--- config.mk ---
export PLATFORM = asap7
export DESIGN_NAME = vga_timing_gen
export DESIGN_NICKNAME = d
export VERILOG_FILES = /design/src/rtl/vga_pkg.sv /design/src/rtl/vga_axis_counter.sv /design/src/rtl/vga_timing_gen.sv
export SDC_FILE = /design/constraint.sdc
export NUM_CORES = 1
export LEC_CHECK = 0
export BUFFER_PORTS_ARGS = -buffer_cell BUFx2_ASAP7_75t_R
export CAP_MARGIN = 20
export CORE_ASPECT_RATIO = 1.75
export CORE_UTILIZATION = 34
export CORNER = TC
export CTS_CLUSTER_SIZE = 20
export DETAILED_ROUTE_END_ITERATION = 10
export SLEW_MARGIN = 20
export SYNTH_ARGS = -nofsm -noshare
export SYNTH_HDL_FRONTEND = slang
export SYNTH_SLANG_ARGS = --single-unit
--- constraint.sdc ---
# times in ps, capacitances in fF
create_clock -name clk -period 534 [get_ports clk]
set_clock_uncertainty 20 [all_clocks]
set_input_delay 26.7 -clock clk [delete_from_list [all_inputs] [get_ports clk]]
set_output_delay 26.7 -clock clk [all_outputs]
set_load 5 [all_outputs]
--- src/rtl/vga_pkg.sv ---
// rtl/vga_pkg.sv - shared VGA timing defaults, pattern mode encodings and colour constants
package vga_pkg;

  localparam int VGA_H_VISIBLE = 640;
  localparam int VGA_H_FRONT   = 16;
  localparam int VGA_H_PULSE   = 96;
  localparam int VGA_H_BACK    = 48;
  localparam int VGA_V_VISIBLE = 480;
  localparam int VGA_V_FRONT   = 10;
  localparam int VGA_V_PULSE   = 2;
  localparam int VGA_V_BACK    = 33;

  localparam logic [1:0] MODE_SOLID = 2'd0;
  localparam logic [1:0] MODE_BARS  = 2'd1;
  localparam logic [1:0] MODE_CHECK = 2'd2;
  localparam logic [1:0] MODE_GRAD  = 2'd3;

  localparam logic [5:0] COLOR_RED   = 6'b110000;
  localparam logic [5:0] COLOR_GREEN = 6'b001100;
  localparam logic [5:0] COLOR_BLUE  = 6'b000011;
  localparam logic [5:0] COLOR_WHITE = 6'b111111;

  function automatic int axis_total(input int visible, input int front, input int pulse,
                                    input int back);
    return visible + front + pulse + back;
  endfunction

endpackage

--- src/rtl/vga_axis_counter.sv ---
// rtl/vga_axis_counter.sv - one timing axis: wrapping counter plus visible/sync region decode
module vga_axis_counter
  import vga_pkg::*;
#(
  parameter int VISIBLE = VGA_H_VISIBLE,
  parameter int FRONT   = VGA_H_FRONT,
  parameter int PULSE   = VGA_H_PULSE,
  parameter int BACK    = VGA_H_BACK,
  parameter int W       = 11
) (
  input  logic         clk,
  input  logic         rst,
  input  logic         inc,
  output logic [W-1:0] cnt,
  output logic         wrap,
  output logic         vis,
  output logic         sync_act
);

  localparam int TOTAL = axis_total(VISIBLE, FRONT, PULSE, BACK);
  localparam logic [W-1:0] LAST    = W'(TOTAL - 1);
  localparam logic [W-1:0] VIS_END = W'(VISIBLE);
  localparam logic [W-1:0] SYNC_LO = W'(VISIBLE + FRONT);
  localparam logic [W-1:0] SYNC_HI = W'(VISIBLE + FRONT + PULSE);

  if (TOTAL >= (1 << W)) begin : g_width_check
    $error("vga_axis_counter: total %0d does not fit in %0d bits", TOTAL, W);
  end

  always_ff @(posedge clk or posedge rst) begin
    if (rst) begin
      cnt <= '0;
    end else if (inc) begin
      cnt <= wrap ? '0 : cnt + 1'b1;
    end
  end

  // wrap flags the terminal count; the caller qualifies it with its own enable
  assign wrap     = (cnt == LAST);
  assign vis      = (cnt < VIS_END);
  assign sync_act = (cnt >= SYNC_LO) && (cnt < SYNC_HI);

endmodule

--- src/rtl/vga_timing_gen.sv ---
// rtl/vga_timing_gen.sv - parametrised VGA sync generator with four selectable test patterns
module vga_timing_gen
  import vga_pkg::*;
#(
  parameter int H_VISIBLE   = VGA_H_VISIBLE,
  parameter int H_FRONT     = VGA_H_FRONT,
  parameter int H_PULSE     = VGA_H_PULSE,
  parameter int H_BACK      = VGA_H_BACK,
  parameter int V_VISIBLE   = VGA_V_VISIBLE,
  parameter int V_FRONT     = VGA_V_FRONT,
  parameter int V_PULSE     = VGA_V_PULSE,
  parameter int V_BACK      = VGA_V_BACK,
  parameter int SYNC_ACTIVE = 0,
  parameter int CW          = 2,
  parameter int CHECK_LOG2  = 5,
  parameter int CNT_W       = 11
) (
  input  logic              clk,
  input  logic              rst,
  input  logic              pix_ce,
  input  logic [1:0]        mode,
  input  logic [3*CW-1:0]   solid_rgb,
  output logic [CW-1:0]     vga_r,
  output logic [CW-1:0]     vga_g,
  output logic [CW-1:0]     vga_b,
  output logic              hsync,
  output logic              vsync,
  output logic              de,
  output logic [CNT_W-1:0]  hpos,
  output logic [CNT_W-1:0]  vpos,
  output logic              line_start,
  output logic              frame_start
);

  localparam logic SYNC_LVL = SYNC_ACTIVE[0];
  localparam int   H_LOG2   = $clog2(H_VISIBLE);

  logic [CNT_W-1:0] h_cnt, v_cnt;
  logic             h_wrap, v_wrap, h_vis, v_vis, h_sync, v_sync;
  logic             vis, frame_end;
  logic [1:0]       mode_q;
  logic [7:0]       frame_cnt;
  logic [2:0]       bar_idx;
  logic             chk_on;
  logic [3*CW-1:0]  pat;

  vga_axis_counter #(
    .VISIBLE(H_VISIBLE), .FRONT(H_FRONT), .PULSE(H_PULSE), .BACK(H_BACK), .W(CNT_W)
  ) u_h (
    .clk(clk), .rst(rst), .inc(pix_ce),
    .cnt(h_cnt), .wrap(h_wrap), .vis(h_vis), .sync_act(h_sync)
  );

  vga_axis_counter #(
    .VISIBLE(V_VISIBLE), .FRONT(V_FRONT), .PULSE(V_PULSE), .BACK(V_BACK), .W(CNT_W)
  ) u_v (
    .clk(clk), .rst(rst), .inc(pix_ce & h_wrap),
    .cnt(v_cnt), .wrap(v_wrap), .vis(v_vis), .sync_act(v_sync)
  );

  assign vis       = h_vis & v_vis;
  assign frame_end = pix_ce & h_wrap & v_wrap;

  // mode only changes on the last pixel of a frame so a frame is never drawn in two modes
  always_ff @(posedge clk or posedge rst) begin
    if (rst) begin
      mode_q    <= MODE_SOLID;
      frame_cnt <= 8'd0;
    end else if (frame_end) begin
      mode_q    <= mode;
      frame_cnt <= frame_cnt + 8'd1;
    end
  end

  if ((1 << H_LOG2) == H_VISIBLE) begin : g_bars_pow2
    assign bar_idx = 3'({h_cnt, 3'b000} >> H_LOG2);
  end else begin : g_bars_cmp
    // bar k starts at ceil(k*H_VISIBLE/8), matching floor(x*8/H_VISIBLE)
    always_comb begin
      bar_idx = 3'd0;
      for (int k = 1; k < 8; k++) begin
        if (h_cnt >= CNT_W'((k * H_VISIBLE + 7) / 8)) bar_idx = 3'(k);
      end
    end
  end

  assign chk_on = h_cnt[CHECK_LOG2] ^ v_cnt[CHECK_LOG2];

  always_comb begin
    pat = '0;
    case (mode_q)
      MODE_SOLID: pat = solid_rgb;
      MODE_BARS:  pat = {{CW{bar_idx[2]}}, {CW{bar_idx[1]}}, {CW{bar_idx[0]}}};
      MODE_CHECK: pat = {(3*CW){chk_on}};
      MODE_GRAD:  pat = {h_cnt[CW+5:6], v_cnt[CW+5:6], frame_cnt[7:8-CW]};
    endcase
  end

  always_ff @(posedge clk or posedge rst) begin
    if (rst) begin
      hsync                 <= ~SYNC_LVL;
      vsync                 <= ~SYNC_LVL;
      de                    <= 1'b0;
      {vga_r, vga_g, vga_b} <= '0;
      hpos                  <= '0;
      vpos                  <= '0;
      line_start            <= 1'b0;
      frame_start           <= 1'b0;
    end else if (pix_ce) begin
      hsync                 <= h_sync ? SYNC_LVL : ~SYNC_LVL;
      vsync                 <= v_sync ? SYNC_LVL : ~SYNC_LVL;
      de                    <= vis;
      {vga_r, vga_g, vga_b} <= vis ? pat : '0;
      hpos                  <= h_cnt;
      vpos                  <= v_cnt;
      line_start            <= (h_cnt == '0);
      frame_start           <= (h_cnt == '0) && (v_cnt == '0);
    end
  end

endmodule

==> results of run 1 <==
area by class of cell:
type | instances | area, um^2
clock buffer | 13 | 1.516
clock inverter | 2 | 0.1458
fill | 788 | 81.84
inverter | 54 | 2.377
multi-input combinational | 196 | 20.92
sequential | 65 | 24.64
tap | 116 | 3.383
tie | 65 | 2.843
timing repair buffer | 60 | 4.403
Yosys cell counts (all sizes together), types with 4 or more instances:
cell	number
OR3	14
BUF	22
OR5	4
OR2	6
XOR2	13
INV	54
NAND2	29
OAI21	8
OAI22	4
AND4	8
OA21	34
AO21	13
DFFASRHQN	65
OR4	8
AND2	11
NOR2	6
XNOR2	8
AND3	11
worst min-delay path by stage:
stage	startpoint	endpoint	slack, ps	depth (start not counted)
after CTS	solid_rgb[5]	vga_r[1]	0.5	4
final	pix_ce	u_h.cnt[5]	7	4
after global placement	mode[1]	mode_q[1]	36	2
after floorplan	mode[0]	mode_q[0]	17	1
after detailed placement	mode[1]	mode_q[1]	35	2
after global routing	solid_rgb[4]	vga_r[0]	4	4
state kept, by name, summed over array words and instances, names as in the netlist, 2 cells and up:
| signal | flops |
|---|---|
| hpos | 11 |
| u_h.cnt | 11 |
| u_v.cnt | 11 |
| vpos | 11 |
| frame_cnt | 8 |
| mode_q | 2 |
| vga_b | 2 |
| vga_g | 2 |
| vga_r | 2 |
metrics by stage:
step	hold WS (ps)	power [W]
after detailed placement	35.42	0.0003430
after global placement	35.79	0.0003413
after CTS	0.5499	0.0004454
after floorplan	17.37	0.0003250
final	6.864	0.0004419
after global routing	3.531	0.0004591
power by group through the flow:
| stage | logic (W) | clock network, W | registers [W] |
|---|---|---|---|
| after CTS | 0.000144 | 0.000104 | 0.000198 |
| after floorplan | 0.000153 | 0 | 0.000172 |
| after global routing | 0.000150 | 0.000108 | 0.000201 |
| after global placement | 0.000141 | 0 | 0.000201 |
| final | 0.000143 | 0.000102 | 0.000197 |
| after detailed placement | 0.000142 | 0 | 0.000201 |
metal layers:
layer / track usage / part of all wire / vias up
M1: - / - / 1270
M2: 0.1117 / 0.34 / 1882
M3: 0.1331 / 0.56 / 126
M4: 0.01697 / 0.054 / 43
M5: 0.02689 / 0.046 / 0
M6: 0 / 0 / 0
M7: 0 / 0 / -
layout by cell type, fill, tap and decap left out, types with 8 or more instances in the layout:
cell type / synthesis / final
DFFASRHQNx1: 65 / 65
TIEHIx1: 1 / 65
BUFx2: 20 / 59
INVx1: 54 / 53
OA21x2: 34 / 34
NAND2x1: 29 / 29
OR3x1: 14 / 14
AO21x1: 13 / 13
XOR2x2: 13 / 13
AND2x2: 11 / 11
AND3x1: 11 / 11
BUFx4: 0 / 9
XNOR2x2: 8 / 8
AND4x1: 8 / 8
OAI21x1: 8 / 8
worst max-delay path, delay by kind of cell, from the launching register on:
kind,cells,cell delay (ps)
DFF,1,116
xor gates and xnor gates,1,35
and+or+nand+nor,4,194
logic make-up after synthesis:
| group | Yosys count | synth area share |
|---|---|---|
| buffers and inverters | 76 | 0.08162 |
| other | 1 | 0.0008808 |
| XOR/XNOR | 21 | 0.06782 |
| flip-flops | 65 | 0.4962 |
| AO/OA/AOI/OAI | 72 | 0.1588 |
| AND/OR/NAND/NOR | 102 | 0.1920 |
| adder cells (fa/ha/maj) | 1 | 0.002642 |
==> results.json, run 1 <==
{
  "outcome": "complete, no violations",
  "place_ws_ps": 149.7,
  "critical_path_required_ps": 558,
  "hold_path.class": "input port to flop",
  "cts_tree": "built",
  "placed_area_um2": 57.47,
  "synth-seq-cells": 65,
  "ir_drop_mv": 1.703,
  "finalCriticalPeriod_ps": 390.0,
  "htreeDepth": 3,
  "drive_above_1_share": 0.3407,
  "yosysTopAreaCell": "DFFASRHQNx1",
  "clock-sinks": 65,
  "crit_chain": "AND2x2 -> AND5x1 -> NAND3x1 -> OR4x1 -> XOR2x2",
  "switchingPower_w": 0.0001625,
  "r2r_start": "u_h.cnt[7]",
  "firstDrtPassIters": 4,
  "syn-cell-area_um2": 49.66,
  "fp.dieH_um": 17.99,
  "ys.flop_type": "DFFASRHQNx1",
  "setup_violations": 0,
  "clockBufferDepth": 2,
  "end_kind": "flop",
  "drc_errors": 0,
  "fmax_ghz": 2.564,
  "finalSetupTns_ps": 0,
  "viasPerCell": 5.816,
  "synth_top_area_frac": 0.4962,
  "fin_cells": 571,
  "path_class": "flop to flop",
  "die_w_um": 11.14,
  "dp_hpwl_um": 691.3,
  "seq_power_share": 0.447,
  "p_leak_nw": 41.04,
  "max-cap-violations": 0,
  "synth_cells": 338,
  "wl_um": 927,
  "cts_setup_buffers": 0,
  "placementRows": 58,
  "cts_resized": 0,
  "m3_length_um": 521,
  "switching_share": 0.3678,
  "grt_pass1_wl_um": 1523,
  "finalHoldViolCount": 0,
  "vias": 3321,
  "synth_seq_area_share": 0.4962,
  "dieArea_um2": 200.3,
  "start_kind": "flop",
  "numCtsBuffers": 9,
  "clockRootBuffer": "BUFx4",
  "slew_headroom": 0.4206,
  "grt_usage": 0.05955,
  "grt_max_degree": 53,
  "yosys_warnings": 1,
  "crit_end": "frame_cnt[5]",
  "io_buffers": 43,
  "nNetsFinal": 462,
  "core_um2": 142.1,
  "wire_per_inst_um": 1.623,
  "power_frac_clock": 0.230,
  "rsz0062_at_grt": "false",
  "cp-startpoint": "u_h.cnt[7]",
  "gr-total-overflow": 0,
  "crit_fanout": 15,
  "r2r-end": "frame_cnt[5]",
  "arrival_ps": 414,
  "fin_crit_sh": 0.7303,
  "num_io_pins": 44,
  "syn_avg_cell_area_um2": 0.1469,
  "pwr-share-comb": 0.323,
  "antenna_cells": 0,
  "maxSlewViolCount": 0,
  "ctsHoldBuffers": 14,
  "m2_length_um": 312,
  "cpMaxStageDelayCell": "DFFASRHQNx1",
  "worstSkewPairLatency_ps": 62,
  "async_reset_ff_frac": 1.000,
  "drt_iter0_drc": 57,
  "syn_to_final_growth_pct": 21.29,
  "gp_congestion": 0.5489,
  "clkTransAtPathRegs_ps": 21,
  "layout_setup_ws_ps": 144.0,
  "placedCellCount": 541,
  "worstMarginPinSlew_ps": 185.4,
  "p_int_w": 0.0002793,
  "utilization": 0.4240,
  "reg2regPathDepth": 5,
  "design_area_um2": 60.23,
  "dr_wl_m4_um": 50,
  "synth_cell_type_count": 33,
  "powerDensity_nw_per_um2": 7337,
  "r2r_setup_slack_ps": 144,
  "initial_core_util": 0.3495,
  "max_stage_delay_ps": 116,
  "ant_nets": 0,
  "first_global_vias": 3245,
  "synthTopCellsByArea": "DFFASRHQNx1 (50%), OA21x2 (7.0%), NAND2x1 (5.1%)"
}
Power figures use the tool's default switching activity.
==> run 2, diff against run 1 <==
clock period = 390 ps   (was 534 ps; I/O delays follow)
==> run 2 against run 1 <==
  * Worst hold slack got worse by 0.80 ps
  * Design area increased by 3.9%
  * Register-to-register slack got worse by 90 ps
  * Setup slack got worse by 90 ps
  * Largest power group is now combinational logic
==> results.json, run 2 (synthesis results as in run 1) <==
{
  "r2r_start": "u_h.cnt[8]",
  "max_stage_delay_ps": 74,
  "setup_violations": 0,
  "nNetsFinal": 485,
  "critical_path_cell_count": 5,
  "min_to": "vga_g[1]",
  "r2r_setup_slack_ps": 54,
  "end_kind": "flop",
  "cpMaxStageDelayCell": "DFFASRHQNx1",
  "outcome": "complete, no violations",
  "gp_congestion": 0.5580,
  "drive_above_1_share": 0.3737,
  "use_m4": 0.01455,
  "wl_um": 979,
  "multi_input_area_um2": 20.92,
  "powerDensity_nw_per_um2": 10420,
  "firstDrtPassIters": 3,
  "worstMarginPinSlew_ps": 140.4,
  "path_class": "flop to flop",
  "fin_crit_sh": 0.8608,
  "htreeDepth": 3,
  "ir_drop_mv": 2.688,
  "clockBufferDepth": 2,
  "cts_tree": "built",
  "worst-path-buf-inv": 1,
  "antenna_cells": 0,
  "ant_nets": 0,
  "maxSlewViolCount": 0,
  "numCtsBuffers": 9,
  "fillCellCount": 757,
  "hold_start": "solid_rgb[3]",
  "placementRows": 58,
  "syn_to_final_growth_pct": 25.98,
  "fp.dieH_um": 17.99,
  "crit_fanout": 10,
  "initial_core_util": 0.3495,
  "wire_per_inst_um": 1.645,
  "path_delay_family": "simple AND/OR/NAND/NOR gates",
  "clock-sinks": 65,
  "worstSkewPairLatency_ps": 63,
  "fmax_ghz": 2.979,
  "finalCriticalPeriod_ps": 335.7,
  "hold_depth": 6,
  "slew_headroom": 0.5613,
  "viasPerCell": 5.711,
  "first_global_vias": 3363,
  "critical_path_required_ps": 414,
  "io_buffers": 43,
  "ctsHoldBuffers": 20,
  "dp_hpwl_um": 749.2,
  "whs_ps": 6.068,
  "cts_resized": 0,
  "most-common-layout-cells": "DFFASRHQNx1 (65), TIEHIx1 (65), BUFx2 (63)",
  "grt.m3_usage": 0.1470,
  "p_leak_nw": 44.20,
  "dieArea_um2": 200.3,
  "max-cap-violations": 0,
  "top_usage_layer": "M3",
  "reg2regPathDepth": 5,
  "arrival_ps": 360,
  "clockRootBuffer": "BUFx4",
  "core_um2": 142.1,
  "clkTransAtPathRegs_ps": 23,
  "drc_errors": 0,
  "die_w_um": 11.14,
  "hold_path.class": "input port to flop",
  "num_io_pins": 44,
  "cts_setup_buffers": 0,
  "rsz0062_at_grt": "false",
  "crit_chain": "BUFx3 -> OR5x1 -> OR4x2 -> OR4x1 -> XOR2x2",
  "seq_area_um2": 24.64,
  "drt_iter0_drc": 83,
  "grt_max_degree": 47,
  "grt_pass1_wl_um": 1605,
  "vias": 3398,
  "finalSetupTns_ps": 0,
  "finalHoldViolCount": 0,
  "grt_usage": 0.06306,
  "m2_usage": 0.1186,
  "gr-total-overflow": 0,
  "start_kind": "flop",
  "r2r-end": "u_v.cnt[8]"
}
## run 2: how the worst max path moves through the flow
stage,startpoint,end,slack (ps)
final,u_h.cnt[8],u_v.cnt[8],54
after global routing,u_h.cnt[8],u_v.cnt[8],46
after CTS,u_h.cnt[8],u_v.cnt[8],56
after detailed placement,u_h.cnt[8],u_v.cnt[8],62
after global placement,u_h.cnt[8],u_v.cnt[8],63
after floorplan,u_h.cnt[3],u_v.cnt[8],63
## run 2: per-layer routing
layer	routed length, um	vias to the layer above
M3	573	143
M2	323	1899
M6	0	0
M7	0	-
M5	27	0
M4	54	39
M1	-	1317
## run 2: layout make-up
class                           instances  area share
Timing Repair Buffer                   83      0.1014
Tie cell                               65     0.04544
Inverter                               54     0.03799
Clock buffer                           14     0.03006
Sequential cell                        65      0.3938
Tap cell                              116     0.05407
Clock inverter                          2    0.002797
Multi-Input combinational cell        196      0.3344
## run 2: per-stage QoR
| stage | total power, W | setup slack [ps] | util | std cells | instance area (um^2) |
|---|---|---|---|---|---|
| floorplan | 0.0004449 | 62.58 | - | 402 | 52.46 |
| global placement | 0.0004865 | 63.45 | 0.4156 | 559 | 59.05 |
| detailed placement | 0.0004893 | 62.08 | 0.4156 | 559 | 59.05 |
| CTS | 0.0006562 | 55.52 | 0.4404 | 595 | 62.56 |
| global route | 0.0006747 | 45.69 | 0.4404 | 595 | 62.56 |
| finish | 0.0006519 | 54.28 | 0.4404 | 595 | 62.56 |
## run 2: power breakdown
group	total [W]	leakage, nW	switching [W]	internal [W]
Combinational	0.000248	29.6	0.000134	0.000114
Clock	0.000165	2.68	0.0000726	0.0000928
Sequential	0.000238	11.9	0.0000263	0.000212
Total	0.000652	44.2	0.000233	0.000419
## run 2: worst reg2reg max path: stages (launching register included)
cell and delay [ps]:
DFFASRHQNx1 74, BUFx3 36, OR5x1 51, OR4x2 58, OR4x1 44, XOR2x2 35
==> run 3, diff against run 2 <==
clock period = 280 ps   (was 390 ps; I/O delays follow)
==> run 3 against run 2 <==
  * The run now ends with setup timing unresolved
  * Count of clock-buffer cells in the layout fell by 1
  * Sequential share of layout area fell by 3.3 points
  * Setup slack got worse by 72 ps
  * Critical endpoint unchanged
  * Largest cell class unchanged
  * Largest power group unchanged
==> results.json, run 3 (synthesis results as in run 1) <==
{
  "outcome": "complete, but fails checks",
  "violations": "setup timing",
  "vias": 3629,
  "nNetsFinal": 538,
  "dp_hpwl_um": 766.5,
  "rsz0062_at_grt": "true",
  "p_leak_nw": 52.81,
  "drc_errors": 0,
  "r2r-end": "u_v.cnt[8]",
  "io_buffers": 43,
  "design_area_um2": 68.25,
  "start_kind": "flop",
  "numCtsBuffers": 9,
  "num_io_pins": 44,
  "dr_wl_m4_um": 51,
  "placementRows": 58,
  "finalPower_w": 0.0009851,
  "min_to": "hpos[8]",
  "setup_violations": 18,
  "cpMaxStageDelayCell": "DFFASRHQNx1",
  "crit_chain": "OR5x1 -> OR4x2 -> OR4x1 -> XOR2x2",
  "initial_core_util": 0.3495,
  "r2r_setup_slack_ps": -18,
  "wire_per_inst_um": 1.571,
  "finalSetupTns_ps": -142.8,
  "fillCellCount": 783,
  "arrival_ps": 323,
  "most-common-layout-cells": "BUFx2 (66), DFFASRHQNx1 (65), TIEHIx1 (65)",
  "reg2regPathDepth": 4,
  "ir_drop_mv": 3.728,
  "end_kind": "flop",
  "firstDrtPassIters": 6,
  "viasPerCell": 5.600,
  "hold_depth": 5,
  "wl_um": 1018,
  "cts_tree": "built",
  "r2r_start": "u_h.cnt[9]",
  "finalHoldViolCount": 0,
  "hold_start": "pix_ce",
  "max-cap-violations": 0,
  "m3_length_um": 607,
  "critical_path_required_ps": 305,
  "syn_to_final_growth_pct": 37.44,
  "dieArea_um2": 200.3,
  "finalCriticalPeriod_ps": 297.9,
  "grt_usage": 0.06475,
  "clock-sinks": 65,
  "clkTransAtPathRegs_ps": 22,
  "core_um2": 142.1,
  "worstSkewPairLatency_ps": 63,
  "die_w_um": 11.14,
  "worstMarginPinSlew_ps": 96.24,
  "antenna_cells": 0,
  "crit_fanout": 5,
  "powerDensity_nw_per_um2": 14430,
  "cp-startpoint": "u_h.cnt[9]",
  "htreeDepth": 3,
  "clockRootBuffer": "BUFx4",
  "hold_path.class": "input port to flop",
  "clockBufferDepth": 2,
  "slew_headroom": 0.6992,
  "whs_ps": 2.236,
  "gp_congestion": 0.5638,
  "final_common_cell": "BUFx2",
  "placed_area_um2": 62.59,
  "fmax_ghz": 3.357,
  "ant_nets": 0,
  "path_class": "flop to flop",
  "drive_above_1_share": 0.4530,
  "maxSlewViolCount": 0,
  "first_global_vias": 3587,
  "utilization": 0.4804,
  "max_stage_delay_ps": 78,
  "fin_crit_sh": 1.064,
  "grt_pass1_wl_um": 1633,
  "layout_setup_ws_ps": -17.86,
  "gr-total-overflow": 0,
  "m2_length_um": 320,
  "grt_max_degree": 43,
  "fp.dieH_um": 17.99,
  "drt_iter0_drc": 119
}
==> run 3: cell type report <==
| class | count | area [um^2] | share of cell area |
|---|---|---|---|
| clock buffer | 13 | 1.677 | 0.02457 |
| clock inverter | 3 | 0.2333 | 0.003418 |
| tap | 116 | 3.383 | 0.04956 |
| inverter | 54 | 2.377 | 0.03482 |
| timing repair buffer | 136 | 11.37 | 0.1666 |
| tie | 65 | 2.843 | 0.04166 |
| sequential | 65 | 24.64 | 0.3610 |
| multi-input combinational | 196 | 21.72 | 0.3183 |
==> run 3: worst max-delay path by stage <==
stage,to,slack (ps),cells after the start
after global routing,u_v.cnt[8],-24,5
after detailed placement,u_v.cnt[8],-13,5
after global placement,u_v.cnt[8],-11,5
after CTS,u_v.cnt[8],-18,5
after floorplan,u_v.cnt[8],-37,5
final,u_v.cnt[8],-18,4
==> run 3: worst max-delay path: cells and delay by family, from the launching register on <==
| kind | cells | cell delay, ps |
|---|---|---|
| and+or+nand+nor | 3 | 147 |
| xor gates and xnor gates | 1 | 34 |
| DFF | 1 | 78 |
==> run 3: power breakdown <==
group	switching (W)	internal (W)
combinational	0.000219	0.000229
sequential	0.0000260	0.000295
clock	0.000100	0.000115
==> run 3: metrics by stage <==
step	setup slack, ps	std cells
floorplan	-37.04	402
global placement	-11.12	592
detailed placement	-13.11	592
CTS	-18.22	641
global route	-24.14	648
finish	-17.86	648
==> run 3: what timing repair did <==
item / 4_1_cts / 5_1_grt
setup buffers: 10 / 8
hold buffers: 23 / 0
hold endpoints to repair: 47 / 0
pin swaps: 7 / 18
endpoints found under the setup margin: 19 / 21
gates resized for setup: 2 / 12
==> run 3: metal layers <==
layer  share of wire  GRT usage  vias up
M4             0.050    0.01758       42
M2              0.31     0.1119     2038
M6                 0          0        0
M1                 -          -     1422
M7                 0          0        -
M3              0.60     0.1552      127
M5             0.039    0.02628        0
